`src/rtl/instr_decode_stage.sv`:
```
// Decode stage between fetch and execute of the OLED controller core. It splits each instruction
// into control fields, forwards them over valid/ready, and runs I2C instructions as timed transactions.
module instr_decode_stage #(
  parameter  int DATA_W  = 8,
  parameter  int REG_AW  = 4,
  parameter  int I2C_TO  = 1024,
  localparam int INSTR_W = 5 + 2 * REG_AW + DATA_W
) (
  input  logic               i_clk,
  input  logic               i_rst_n,
  input  logic [INSTR_W-1:0] i_instr,
  input  logic               i_valid,
  output logic               o_ready,
  input  logic               i_flush,
  output logic               o_valid,
  input  logic               i_ready,
  output logic [2:0]         o_opcode,
  output logic [REG_AW-1:0]  o_dest,
  output logic [REG_AW-1:0]  o_src,
  output logic [DATA_W-1:0]  o_imm,
  output logic [DATA_W-1:0]  o_addr,
  output logic               o_rs_wen,
  output logic               o_flg_wen,
  output logic               o_mem_rd,
  output logic               o_sendcon,
  output logic               o_i2c_req,
  output logic [1:0]         o_i2c_cmd,
  output logic [DATA_W-1:0]  o_i2c_data,
  input  logic               i_i2c_done,
  output logic               o_i2c_err,
  output logic               o_illegal
);

  localparam int CNT_W = (I2C_TO > 2) ? $clog2(I2C_TO) : 1;
  localparam logic [CNT_W-1:0] TO_LAST = CNT_W'(I2C_TO - 1);

  typedef enum logic [0:0] {S_IDLE = 1'b0, S_I2C_WAIT = 1'b1} state_e;

  state_e              state_q, state_d;
  logic [CNT_W-1:0]    cnt_q, cnt_d;
  logic                valid_q, valid_d;
  logic [2:0]          opcode_q, opcode_d;
  logic [REG_AW-1:0]   dest_q, dest_d, src_q, src_d;
  logic [DATA_W-1:0]   imm_q, imm_d, addr_q, addr_d;
  logic                rs_wen_q, rs_wen_d, flg_wen_q, flg_wen_d;
  logic                mem_rd_q, mem_rd_d, sendcon_q, sendcon_d;
  logic                req_q, req_d, err_q, err_d, illegal_q, illegal_d;
  logic [1:0]          cmd_q, cmd_d;
  logic [DATA_W-1:0]   data_q, data_d;

  logic [4:0]          op_s;
  logic [REG_AW-1:0]   dest_s, src_s;
  logic [DATA_W-1:0]   imm_s;
  logic [2:0]          dec_alu_s;
  logic                dec_rs_s, dec_flg_s, dec_mem_s, dec_con_s;
  logic                dec_i2c_s, dec_ill_s;
  logic [1:0]          dec_cmd_s;
  logic                ready_s, accept_s;

  assign op_s   = i_instr[INSTR_W-1 -: 5];
  assign dest_s = i_instr[INSTR_W-6 -: REG_AW];
  assign src_s  = i_instr[DATA_W+REG_AW-1 -: REG_AW];
  assign imm_s  = i_instr[DATA_W-1:0];

  // Opcode decode into control fields; anything unlisted decodes as an illegal NOP.
  always_comb begin
    dec_alu_s = 3'b000;
    dec_rs_s  = 1'b0;
    dec_flg_s = 1'b0;
    dec_mem_s = 1'b0;
    dec_con_s = 1'b0;
    dec_i2c_s = 1'b0;
    dec_ill_s = 1'b0;
    dec_cmd_s = 2'b00;
    case (op_s)
      5'b00000: begin dec_alu_s = 3'b001; dec_rs_s = 1'b1; dec_flg_s = 1'b1; end
      5'b00010: begin dec_alu_s = 3'b010; dec_rs_s = 1'b1; dec_flg_s = 1'b1; end
      5'b00101: begin dec_alu_s = 3'b001; dec_rs_s = 1'b1; dec_flg_s = 1'b1; end
      5'b01010: begin dec_rs_s = 1'b1; dec_mem_s = 1'b1; end
      5'b01100: dec_con_s = 1'b1;
      5'b10011: dec_alu_s = 3'b011;
      5'b10101: dec_alu_s = 3'b100;
      5'b00110: begin dec_i2c_s = 1'b1; dec_cmd_s = 2'b00; end
      5'b01000: begin dec_i2c_s = 1'b1; dec_cmd_s = 2'b01; end
      5'b01110: begin dec_i2c_s = 1'b1; dec_cmd_s = 2'b10; end
      5'b11111: dec_alu_s = 3'b000;
      default:  dec_ill_s = 1'b1;
    endcase
  end

  assign ready_s  = (state_q == S_IDLE) && (!valid_q || i_ready) && !i_flush;
  assign accept_s = i_valid && ready_s;

  // Next-state logic for the output bundle, the I2C transaction FSM and the sticky illegal flag.
  always_comb begin
    state_d   = state_q;
    cnt_d     = cnt_q;
    valid_d   = valid_q;
    opcode_d  = opcode_q;
    dest_d    = dest_q;
    src_d     = src_q;
    imm_d     = imm_q;
    addr_d    = addr_q;
    rs_wen_d  = rs_wen_q;
    flg_wen_d = flg_wen_q;
    mem_rd_d  = mem_rd_q;
    sendcon_d = sendcon_q;
    req_d     = req_q;
    cmd_d     = cmd_q;
    data_d    = data_q;
    err_d     = 1'b0;
    illegal_d = illegal_q;

    if (i_flush) begin
      valid_d = 1'b0;
    end else if (accept_s && !dec_i2c_s) begin
      valid_d   = 1'b1;
      opcode_d  = dec_alu_s;
      dest_d    = dest_s;
      src_d     = src_s;
      imm_d     = imm_s;
      addr_d    = dec_mem_s ? imm_s : '0;
      rs_wen_d  = dec_rs_s;
      flg_wen_d = dec_flg_s;
      mem_rd_d  = dec_mem_s;
      sendcon_d = dec_con_s;
    end else if (i_ready) begin
      valid_d = 1'b0;
    end else begin
      valid_d = valid_q;
    end

    if (accept_s && dec_ill_s) begin
      illegal_d = 1'b1;
    end else begin
      illegal_d = illegal_q;
    end

    case (state_q)
      S_IDLE: begin
        if (accept_s && dec_i2c_s) begin
          state_d = S_I2C_WAIT;
          req_d   = 1'b1;
          cmd_d   = dec_cmd_s;
          data_d  = (dec_cmd_s == 2'b10) ? imm_s : '0;
          cnt_d   = '0;
        end else begin
          state_d = S_IDLE;
        end
      end
      S_I2C_WAIT: begin
        // A done in the timeout cycle takes priority, so no error is raised then.
        if (i_i2c_done) begin
          req_d   = 1'b0;
          state_d = S_IDLE;
          cnt_d   = '0;
        end else if (cnt_q == TO_LAST) begin
          req_d   = 1'b0;
          err_d   = 1'b1;
          state_d = S_IDLE;
          cnt_d   = '0;
        end else begin
          cnt_d = cnt_q + {{(CNT_W-1){1'b0}}, 1'b1};
        end
      end
      default: begin
        state_d = S_IDLE;
        req_d   = 1'b0;
        cnt_d   = '0;
      end
    endcase
  end

  // State and output registers with asynchronous reset to all-zero.
  always_ff @(posedge i_clk or negedge i_rst_n) begin
    if (!i_rst_n) begin
      state_q   <= S_IDLE;
      cnt_q     <= '0;
      valid_q   <= 1'b0;
      opcode_q  <= 3'b000;
      dest_q    <= '0;
      src_q     <= '0;
      imm_q     <= '0;
      addr_q    <= '0;
      rs_wen_q  <= 1'b0;
      flg_wen_q <= 1'b0;
      mem_rd_q  <= 1'b0;
      sendcon_q <= 1'b0;
      req_q     <= 1'b0;
      cmd_q     <= 2'b00;
      data_q    <= '0;
      err_q     <= 1'b0;
      illegal_q <= 1'b0;
    end else begin
      state_q   <= state_d;
      cnt_q     <= cnt_d;
      valid_q   <= valid_d;
      opcode_q  <= opcode_d;
      dest_q    <= dest_d;
      src_q     <= src_d;
      imm_q     <= imm_d;
      addr_q    <= addr_d;
      rs_wen_q  <= rs_wen_d;
      flg_wen_q <= flg_wen_d;
      mem_rd_q  <= mem_rd_d;
      sendcon_q <= sendcon_d;
      req_q     <= req_d;
      cmd_q     <= cmd_d;
      data_q    <= data_d;
      err_q     <= err_d;
      illegal_q <= illegal_d;
    end
  end

  assign o_ready    = ready_s;
  assign o_valid    = valid_q;
  assign o_opcode   = opcode_q;
  assign o_dest     = dest_q;
  assign o_src      = src_q;
  assign o_imm      = imm_q;
  assign o_addr     = addr_q;
  assign o_rs_wen   = rs_wen_q;
  assign o_flg_wen  = flg_wen_q;
  assign o_mem_rd   = mem_rd_q;
  assign o_sendcon  = sendcon_q;
  assign o_i2c_req  = req_q;
  assign o_i2c_cmd  = cmd_q;
  assign o_i2c_data = data_q;
  assign o_i2c_err  = err_q;
  assign o_illegal  = illegal_q;

endmodule

```
`config.mk`:
```
export PLATFORM = asap7
export DESIGN_NAME = instr_decode_stage
export DESIGN_NICKNAME = d
export VERILOG_FILES = /design/src/rtl/instr_decode_stage.sv
export SDC_FILE = /design/constraint.sdc
export NUM_CORES = 1
export LEC_CHECK = 0
export BUFFER_PORTS_ARGS = -buffer_cell BUFx2_ASAP7_75t_R
export CORE_MARGIN = 1.2
export CORE_UTILIZATION = 45
export CORNER = TC
export DETAILED_ROUTE_END_ITERATION = 10
export PLACE_DENSITY = 0.66
export RECOVER_POWER = 25
export SLEW_MARGIN = 10
export SYNTH_ARGS = -nofsm -noshare
export SYNTH_HDL_FRONTEND = slang
export SYNTH_SLANG_ARGS = --single-unit
```
`constraint.sdc`:
```
# times in ps, capacitances in fF
create_clock -name i_clk -period 300 [get_ports i_clk]
set_input_delay 60 -clock i_clk [delete_from_list [all_inputs] [get_ports i_clk]]
set_output_delay 60 -clock i_clk [all_outputs]
set_load 1 [all_outputs]
```
==> results of run 1 <==
[sequential cells by signal (all words and copies together) (netlist names), 2 cells and up]
signal,flops
o_dest,4
o_opcode,3
o_i2c_cmd,2
o_i2c_data,8
cnt_q,10
o_imm,8
o_src,4
o_addr,8
[cells in the mapped netlist, types with 2 or more instances]
library cell and instances:
OAI21x1 4, AND5x1 2, AND2x2 6, NOR2x1 10, OR5x1 3, AND4x1 4
OR4x1 6, AND3x1 21, INVx1 65, OR2x2 2, OA211x2 2, OA21x2 3
DFFASRHQNx1 56, AO32x1 13, AO21x1 35, OR3x1 5, AO22x1 4, AO22x2 8
BUFx2 14, AO221x1 2, NAND2x1 5
[final timing paths]
check | start | endpoint | slack [ps] | cells after the start
min in group asynchronous | i_rst_n | o_imm[1] | 17 | 2
setup reg to reg | cnt_q[1] | cnt_q[5] | 15 | 5
max in group asynchronous | i_rst_n | o_illegal | 155 | 3
setup / recovery | cnt_q[1] | cnt_q[5] | 15 | 5
hold reg to reg | o_i2c_cmd[0] | o_i2c_cmd[0] | 56 | 1
hold / removal | i_instr[6] | o_i2c_data[6] | 9 | 2
[report_power, final]
part,switching (W),total [W],internal (W)
registers,0.0000117,0.000195,0.000184
clock network,0.0000795,0.000104,0.0000248
logic,0.0000591,0.000113,0.0000537
total,0.000150,0.000412,0.000262
[per-stage QoR]
step	cells	hold slack (ps)
after global placement	472	56.95
after detailed placement	472	58.07
final	481	8.648
after global routing	481	4.237
after floorplan	333	38.84
after CTS	480	3.741
[metal layers]
metal,global-route usage,vias to the layer above,share of wire
M7,0,-,0
M6,0,0,0
M5,0.01954,0,0.039
M4,0.02706,43,0.11
M3,0.1538,203,0.49
M2,0.1657,1690,0.36
M1,-,1146,-
[worst max-delay path: cells and delay by family, from the launching register on]
family	cells	cell delay (ps)
buffers and inverters	1	32
AND/OR/NAND/NOR	3	127
AO/OA/AOI/OAI	1	18
flip-flops	1	89
[logic make-up after synthesis]
group | Yosys count | share of synthesized area
other cells | 1 | 0.001107
buf+inv | 80 | 0.1000
xor+xnor | 1 | 0.004061
simple gates | 65 | 0.1528
compound gates | 75 | 0.2045
flops | 56 | 0.5375
[cell usage in the layout, fill, tap and decap left out, types with 3 or more instances in the layout]
cell         Yosys  routed
AO32x1          13      13
OR5x1            3       3
INVx1           65      65
DFFASRHQNx1     56      56
OR3x1            5       5
OA21x2           3       3
OAI21x1          4       4
NOR2x1          10      10
NAND2x1          5       5
AND4x1           4       4
AO22x2           8       8
AO22x1           4       4
OR4x1            6       6
BUFx3            1      12
AO21x1          35      35
AND3x1          21      21
AND2x2           6       6
TIEHIx1          1      56
BUFx2           14      79
[repair_timing]
| action | in CTS | in global routing |
|---|---|---|
| hold buffers | 0 | 1 |
| hold endpoints to repair | 0 | 4 |
| endpoints found under the setup margin | 0 | 0 |
[area by class of cell]
type | instances | share of cell area
Multi-Input combinational cell | 141 | 0.2839
Sequential cell | 56 | 0.4223
Timing Repair Buffer | 87 | 0.1311
Clock inverter | 3 | 0.01073
Tap cell | 68 | 0.03944
Inverter | 65 | 0.05655
Tie cell | 56 | 0.04872
Clock buffer | 5 | 0.007251
==> reports/qor.csv, run 1 <==
metric,value,unit
critPathCaptureType,flip-flop,
place_congestion,0.5466,
powerDensity,8205,mW/mm^2
core.rowCount,34,
postCtsSetupBuffers,0,
pre_cts_slack,17.63,ps
wl_m2,310,um
grt-ovfl-total,0,
synthToLayoutAreaGrowth,27.28,%
drt_first_pass_iters,2,
portBuffers,72,
route.m3.wl,420,um
dr.first_iter.drc_count,147,
finalSetupViolCount,0,
hpwl,633.3,um
post-route-util,0.5896,
slowest_stage,DFFASRHQNx1,
hold_viol,0,
tightest_slew,149.1,ps
leakage,34.16,nW
synth.cell_area,39.50,sq um
yosysUniqueCellTypes,29,
first_global_vias,2821,
wl_per_cell,1.780,um
globalRouteTotalUtil,0.07498,
synthArstFlopShare,1.000,
cp.arrival,330,ps
ir_worst_vdd,2.786,mV
diodes,0,
clock_path_buffers,2,
ys.flop_type,DFFASRHQNx1,
m4_length,92,um
nets,439,
synth_top_area_share,0.5375,
total_power,0.0004125,W
clk_pin_slew,58,ps
fillers,498,
worstPathCellList,OR4x1 -> BUFx3 -> OR5x1 -> NAND2x1 -> AO21x1,
die_area,138.5,sq um
layout_worst_path_cycle_share,0.9489,
ant_nets,0,
outcome,"finished, final reports clean",
hold_class,primary input to flip-flop,
drc,0,
setup_tns,0,ps
regArea,21.23,sq um
grt_pass1_wl,1352,um
die_h,11.77,um
clock-root-buffer,BUFx2,
ys_ff_latch,56,
cp-start-kind,flip-flop,
final_area,50.27,sq um
post_cts_resize_count,0,
cts_tree,done,
maxCapViolCount,0,
finalWorstSetupSlack,15.32,ps
io_pins,73,
drive_above_1_share,0.2881,
viasPerCell,6.407,
syn_inst,278,
grt_setup_unrepaired,no,
drt-total-wl,856,um
start_util,0.4632,
h-tree-depth,2,
placed_cell_area,49.37,sq um
multi_input_area,14.27,sq um
maxSlewViolCount,0,
avgSynthCellArea,0.1421,sq um
grt_max_degree,34,
slew_headroom,0.5339,
die_w,11.77,um
num_vias,3082,
synthTopCellsByArea,"DFFASRHQNx1 (54%), AO21x1 (7.8%), INVx1 (7.2%)",
max_stage_delay,89,ps
core,85.26,sq um
post-route-min-period,284.7,ps
synth_top_area_cell,DFFASRHQNx1,
worstSetupPathType,flip-flop to flip-flop,
synth.yosys.warnings,1,
fmax,3513,MHz
clk_latency,62,ps
path_max_fanout,7,
cts.sinks,56,
yosysSeqAreaShare,0.5375,
cts_buffers,5,
fin_skew,7.100,ps
required,345,ps
No activity file was read; power rests on OpenSTA's default activity.
==> run 2: changes to the inputs <==
--- a/config.mk
+++ b/config.mk
@@ -8,8 +8,8 @@
 export BUFFER_PORTS_ARGS = -buffer_cell BUFx2_ASAP7_75t_R
 export CORE_MARGIN = 1.2
-export CORE_UTILIZATION = 45
+export CORE_UTILIZATION = 35
 export CORNER = TC
 export DETAILED_ROUTE_END_ITERATION = 10
-export PLACE_DENSITY = 0.66
+export PLACE_DENSITY = 0.53
 export RECOVER_POWER = 25
 export SLEW_MARGIN = 10
==> constraint.sdc (replaced) <==
# times in ps, capacitances in fF
create_clock -name i_clk -period 300 [get_ports i_clk]
set_input_delay 15 -clock i_clk [delete_from_list [all_inputs] [get_ports i_clk]]
set_output_delay 15 -clock i_clk [all_outputs]
set_load 1 [all_outputs]
==> run 2 against run 1 <==
  * The run now ends with negative hold slack unresolved
  * Non-clock buffer count is 55 higher
  * Final cell count is 13% higher
  * Hold slack worse by 12 ps
  * Final area is 8.3% higher
  * Worst setup slack better by 5.1 ps
  * Sequential share of layout area is 3.2 points lower
  * Register-to-register slack better by 5 ps
  * Highest routed layer unchanged
  * Critical path depth stayed put
  * Largest cell class unchanged
  * Critical path type unchanged
==> reports/qor.csv, run 2 (synthesis results as in run 1) <==
metric,value,unit,change
wl_per_cell,1.711,um,-3.8%
hold_viol,4,,+4
top_register,cnt_q,,
fin_skew,6.478,ps,-0.6217 ps
crit_buf_inv,1,,unchanged
dr.first_iter.drc_count,89,,-39%
slowest_stage,DFFASRHQNx1,,
outcome,finished with violations,,
fillers,606,,+22%
final_cell_mix,"BUFx2 (136), INVx1 (65), DFFASRHQNx1 (56), TIEHIx1 (56), AO21x1 (35)",,
grt_max_degree,57,,+68%
place_congestion,0.5182,,-5.2%
clk_pin_slew,50,ps,-7 ps
nets,494,,+13%
clock_path_buffers,2,,unchanged
die_w,13.02,um,+11%
synthToLayoutAreaGrowth,37.80,%,
reg2reg_slack,20,ps,+5 ps
grt_pass1_wl,1500,um,+11%
cp_top_family,compound AO/OA/AOI/OAI gates,,
r2r_end,o_addr[5],,
layout_worst_path_cycle_share,0.9319,,-0.01702
required,344,ps,about the same
ir_worst_vdd,3.388,mV,+22%
placed_cell_area,49.22,sq um,-0.30%
finalSetupViolCount,0,,unchanged
path_max_fanout,30,,+23
first_global_vias,3052,,+8.2%
drt_first_pass_iters,3,,+1
grt-ovfl-total,0,,unchanged
h-tree-depth,2,,unchanged
fmax,3577,MHz,+1.8%
drive_above_1_share,0.3739,,+0.08580
worstPathCellList,OA211x2 -> AND2x2 -> NAND2x1 -> BUFx4f -> AO32x1,,
cp-start-kind,flip-flop,,
portBuffers,72,,unchanged
diodes,0,,unchanged
core,108.0,sq um,+27%
postCtsSetupBuffers,0,,unchanged
core.rowCount,38,,+12%
final_common_cell,BUFx2,,
viasPerCell,6.000,,-6.4%
largest_register_ffs,10,,unchanged
finalWorstSetupSlack,20.43,ps,+5.107 ps
cts.sinks,56,,unchanged
r2r-start,state_q,,
globalRouteTotalUtil,0.06863,,-0.006353
max_stage_delay,74,ps,-15 ps
hold_class,primary input to async pin,,
worstSetupPathType,flip-flop to flip-flop,,
post-route-min-period,279.6,ps,-5.107 ps
clk_latency,61,ps,about the same
setup_tns,0,ps,unchanged
drc,0,,unchanged
die_area,169.6,sq um,+22%
drt-total-wl,931,um,+8.8%
maxSlewViolCount,0,,unchanged
tightest_slew,248.1,ps,+98.95 ps
failed_checks,negative hold slack,,
total_power,0.0004401,W,+6.7%
cts_buffers,5,,unchanged
regArea,21.23,sq um,unchanged
ant_nets,0,,unchanged
leakage,38.51,nW,+13%
whs,-2.946,ps,-11.59 ps
critPathCaptureType,flip-flop,,
clock-root-buffer,BUFx2,,
io_pins,73,,unchanged
grt_setup_unrepaired,no,,
cp.arrival,324,ps,-6 ps
multi_input_area,14.29,sq um,+0.10%
worstRegToRegCells,5,,unchanged
slew_headroom,0.2247,,-0.3092
hpwl,643.9,um,+1.7%
final_area,54.43,sq um,+8.3%
maxCapViolCount,0,,unchanged
cts_tree,done,,
die_h,13.02,um,+11%
powerDensity,8086,mW/mm^2,-1.5%
pre_cts_slack,17.92,ps,+0.2905 ps
start_util,0.3656,,-0.09765
num_vias,3264,,+5.9%
==> run 2: cell type report <==
cell class,instances,area share
Tie cell,56,0.04500
Multi-Input combinational cell,141,0.2625
Clock inverter,1,0.002143
Tap cell,76,0.04072
Sequential cell,56,0.3900
Inverter,65,0.05224
Clock buffer,7,0.01366
Timing Repair Buffer,142,0.1937
==> run 2: how the worst max path moves through the flow <==
| stage | slack (ps) | to | cells after the start | startpoint |
|---|---|---|---|---|
| global placement | 23 | o_addr[0] | 5 | state_q |
| global route | 6 | o_addr[7] | 5 | state_q |
| CTS | 9 | o_i2c_data[1] | 6 | o_valid |
| finish | 20 | o_addr[5] | 5 | state_q |
| floorplan | 37 | cnt_q[7] | 6 | cnt_q[1] |
| detailed placement | 18 | o_addr[3] | 5 | state_q |
==> run 2: through the flow <==
step,instances,util
finish,544,0.5038
global route,544,0.5038
CTS,540,0.5007
detailed placement,477,0.4556
global placement,477,0.4556
floorplan,333,-
==> run 2: worst register-to-register path: stages (launching register included) <==
cell	delay, ps
DFFASRHQNx1	74
OA211x2	47
AND2x2	38
NAND2x1	26
BUFx4f	40
AO32x1	38
==> run 2: power by group <==
group,switching (W),internal [W]
Sequential,0.0000103,0.000184
Combinational,0.0000640,0.0000647
Clock,0.0000726,0.0000448
Total,0.000147,0.000293
==> run 2: layer usage <==
metal	GRT usage	vias to the layer above	wire length, um
M2	0.1608	1765	367
M3	0.1334	198	441
M4	0.01859	45	87
M5	0.02381	0	34
M1	-	1256	-
M7	0	-	0
M6	0	0	0
==> run 2: timing repair <==
action | 4_1_cts | 5_1_grt
setup endpoints to repair | 0 | 10
hold endpoints to repair | 43 | 4
hold buffers | 55 | 4
resized for setup | 0 | 2
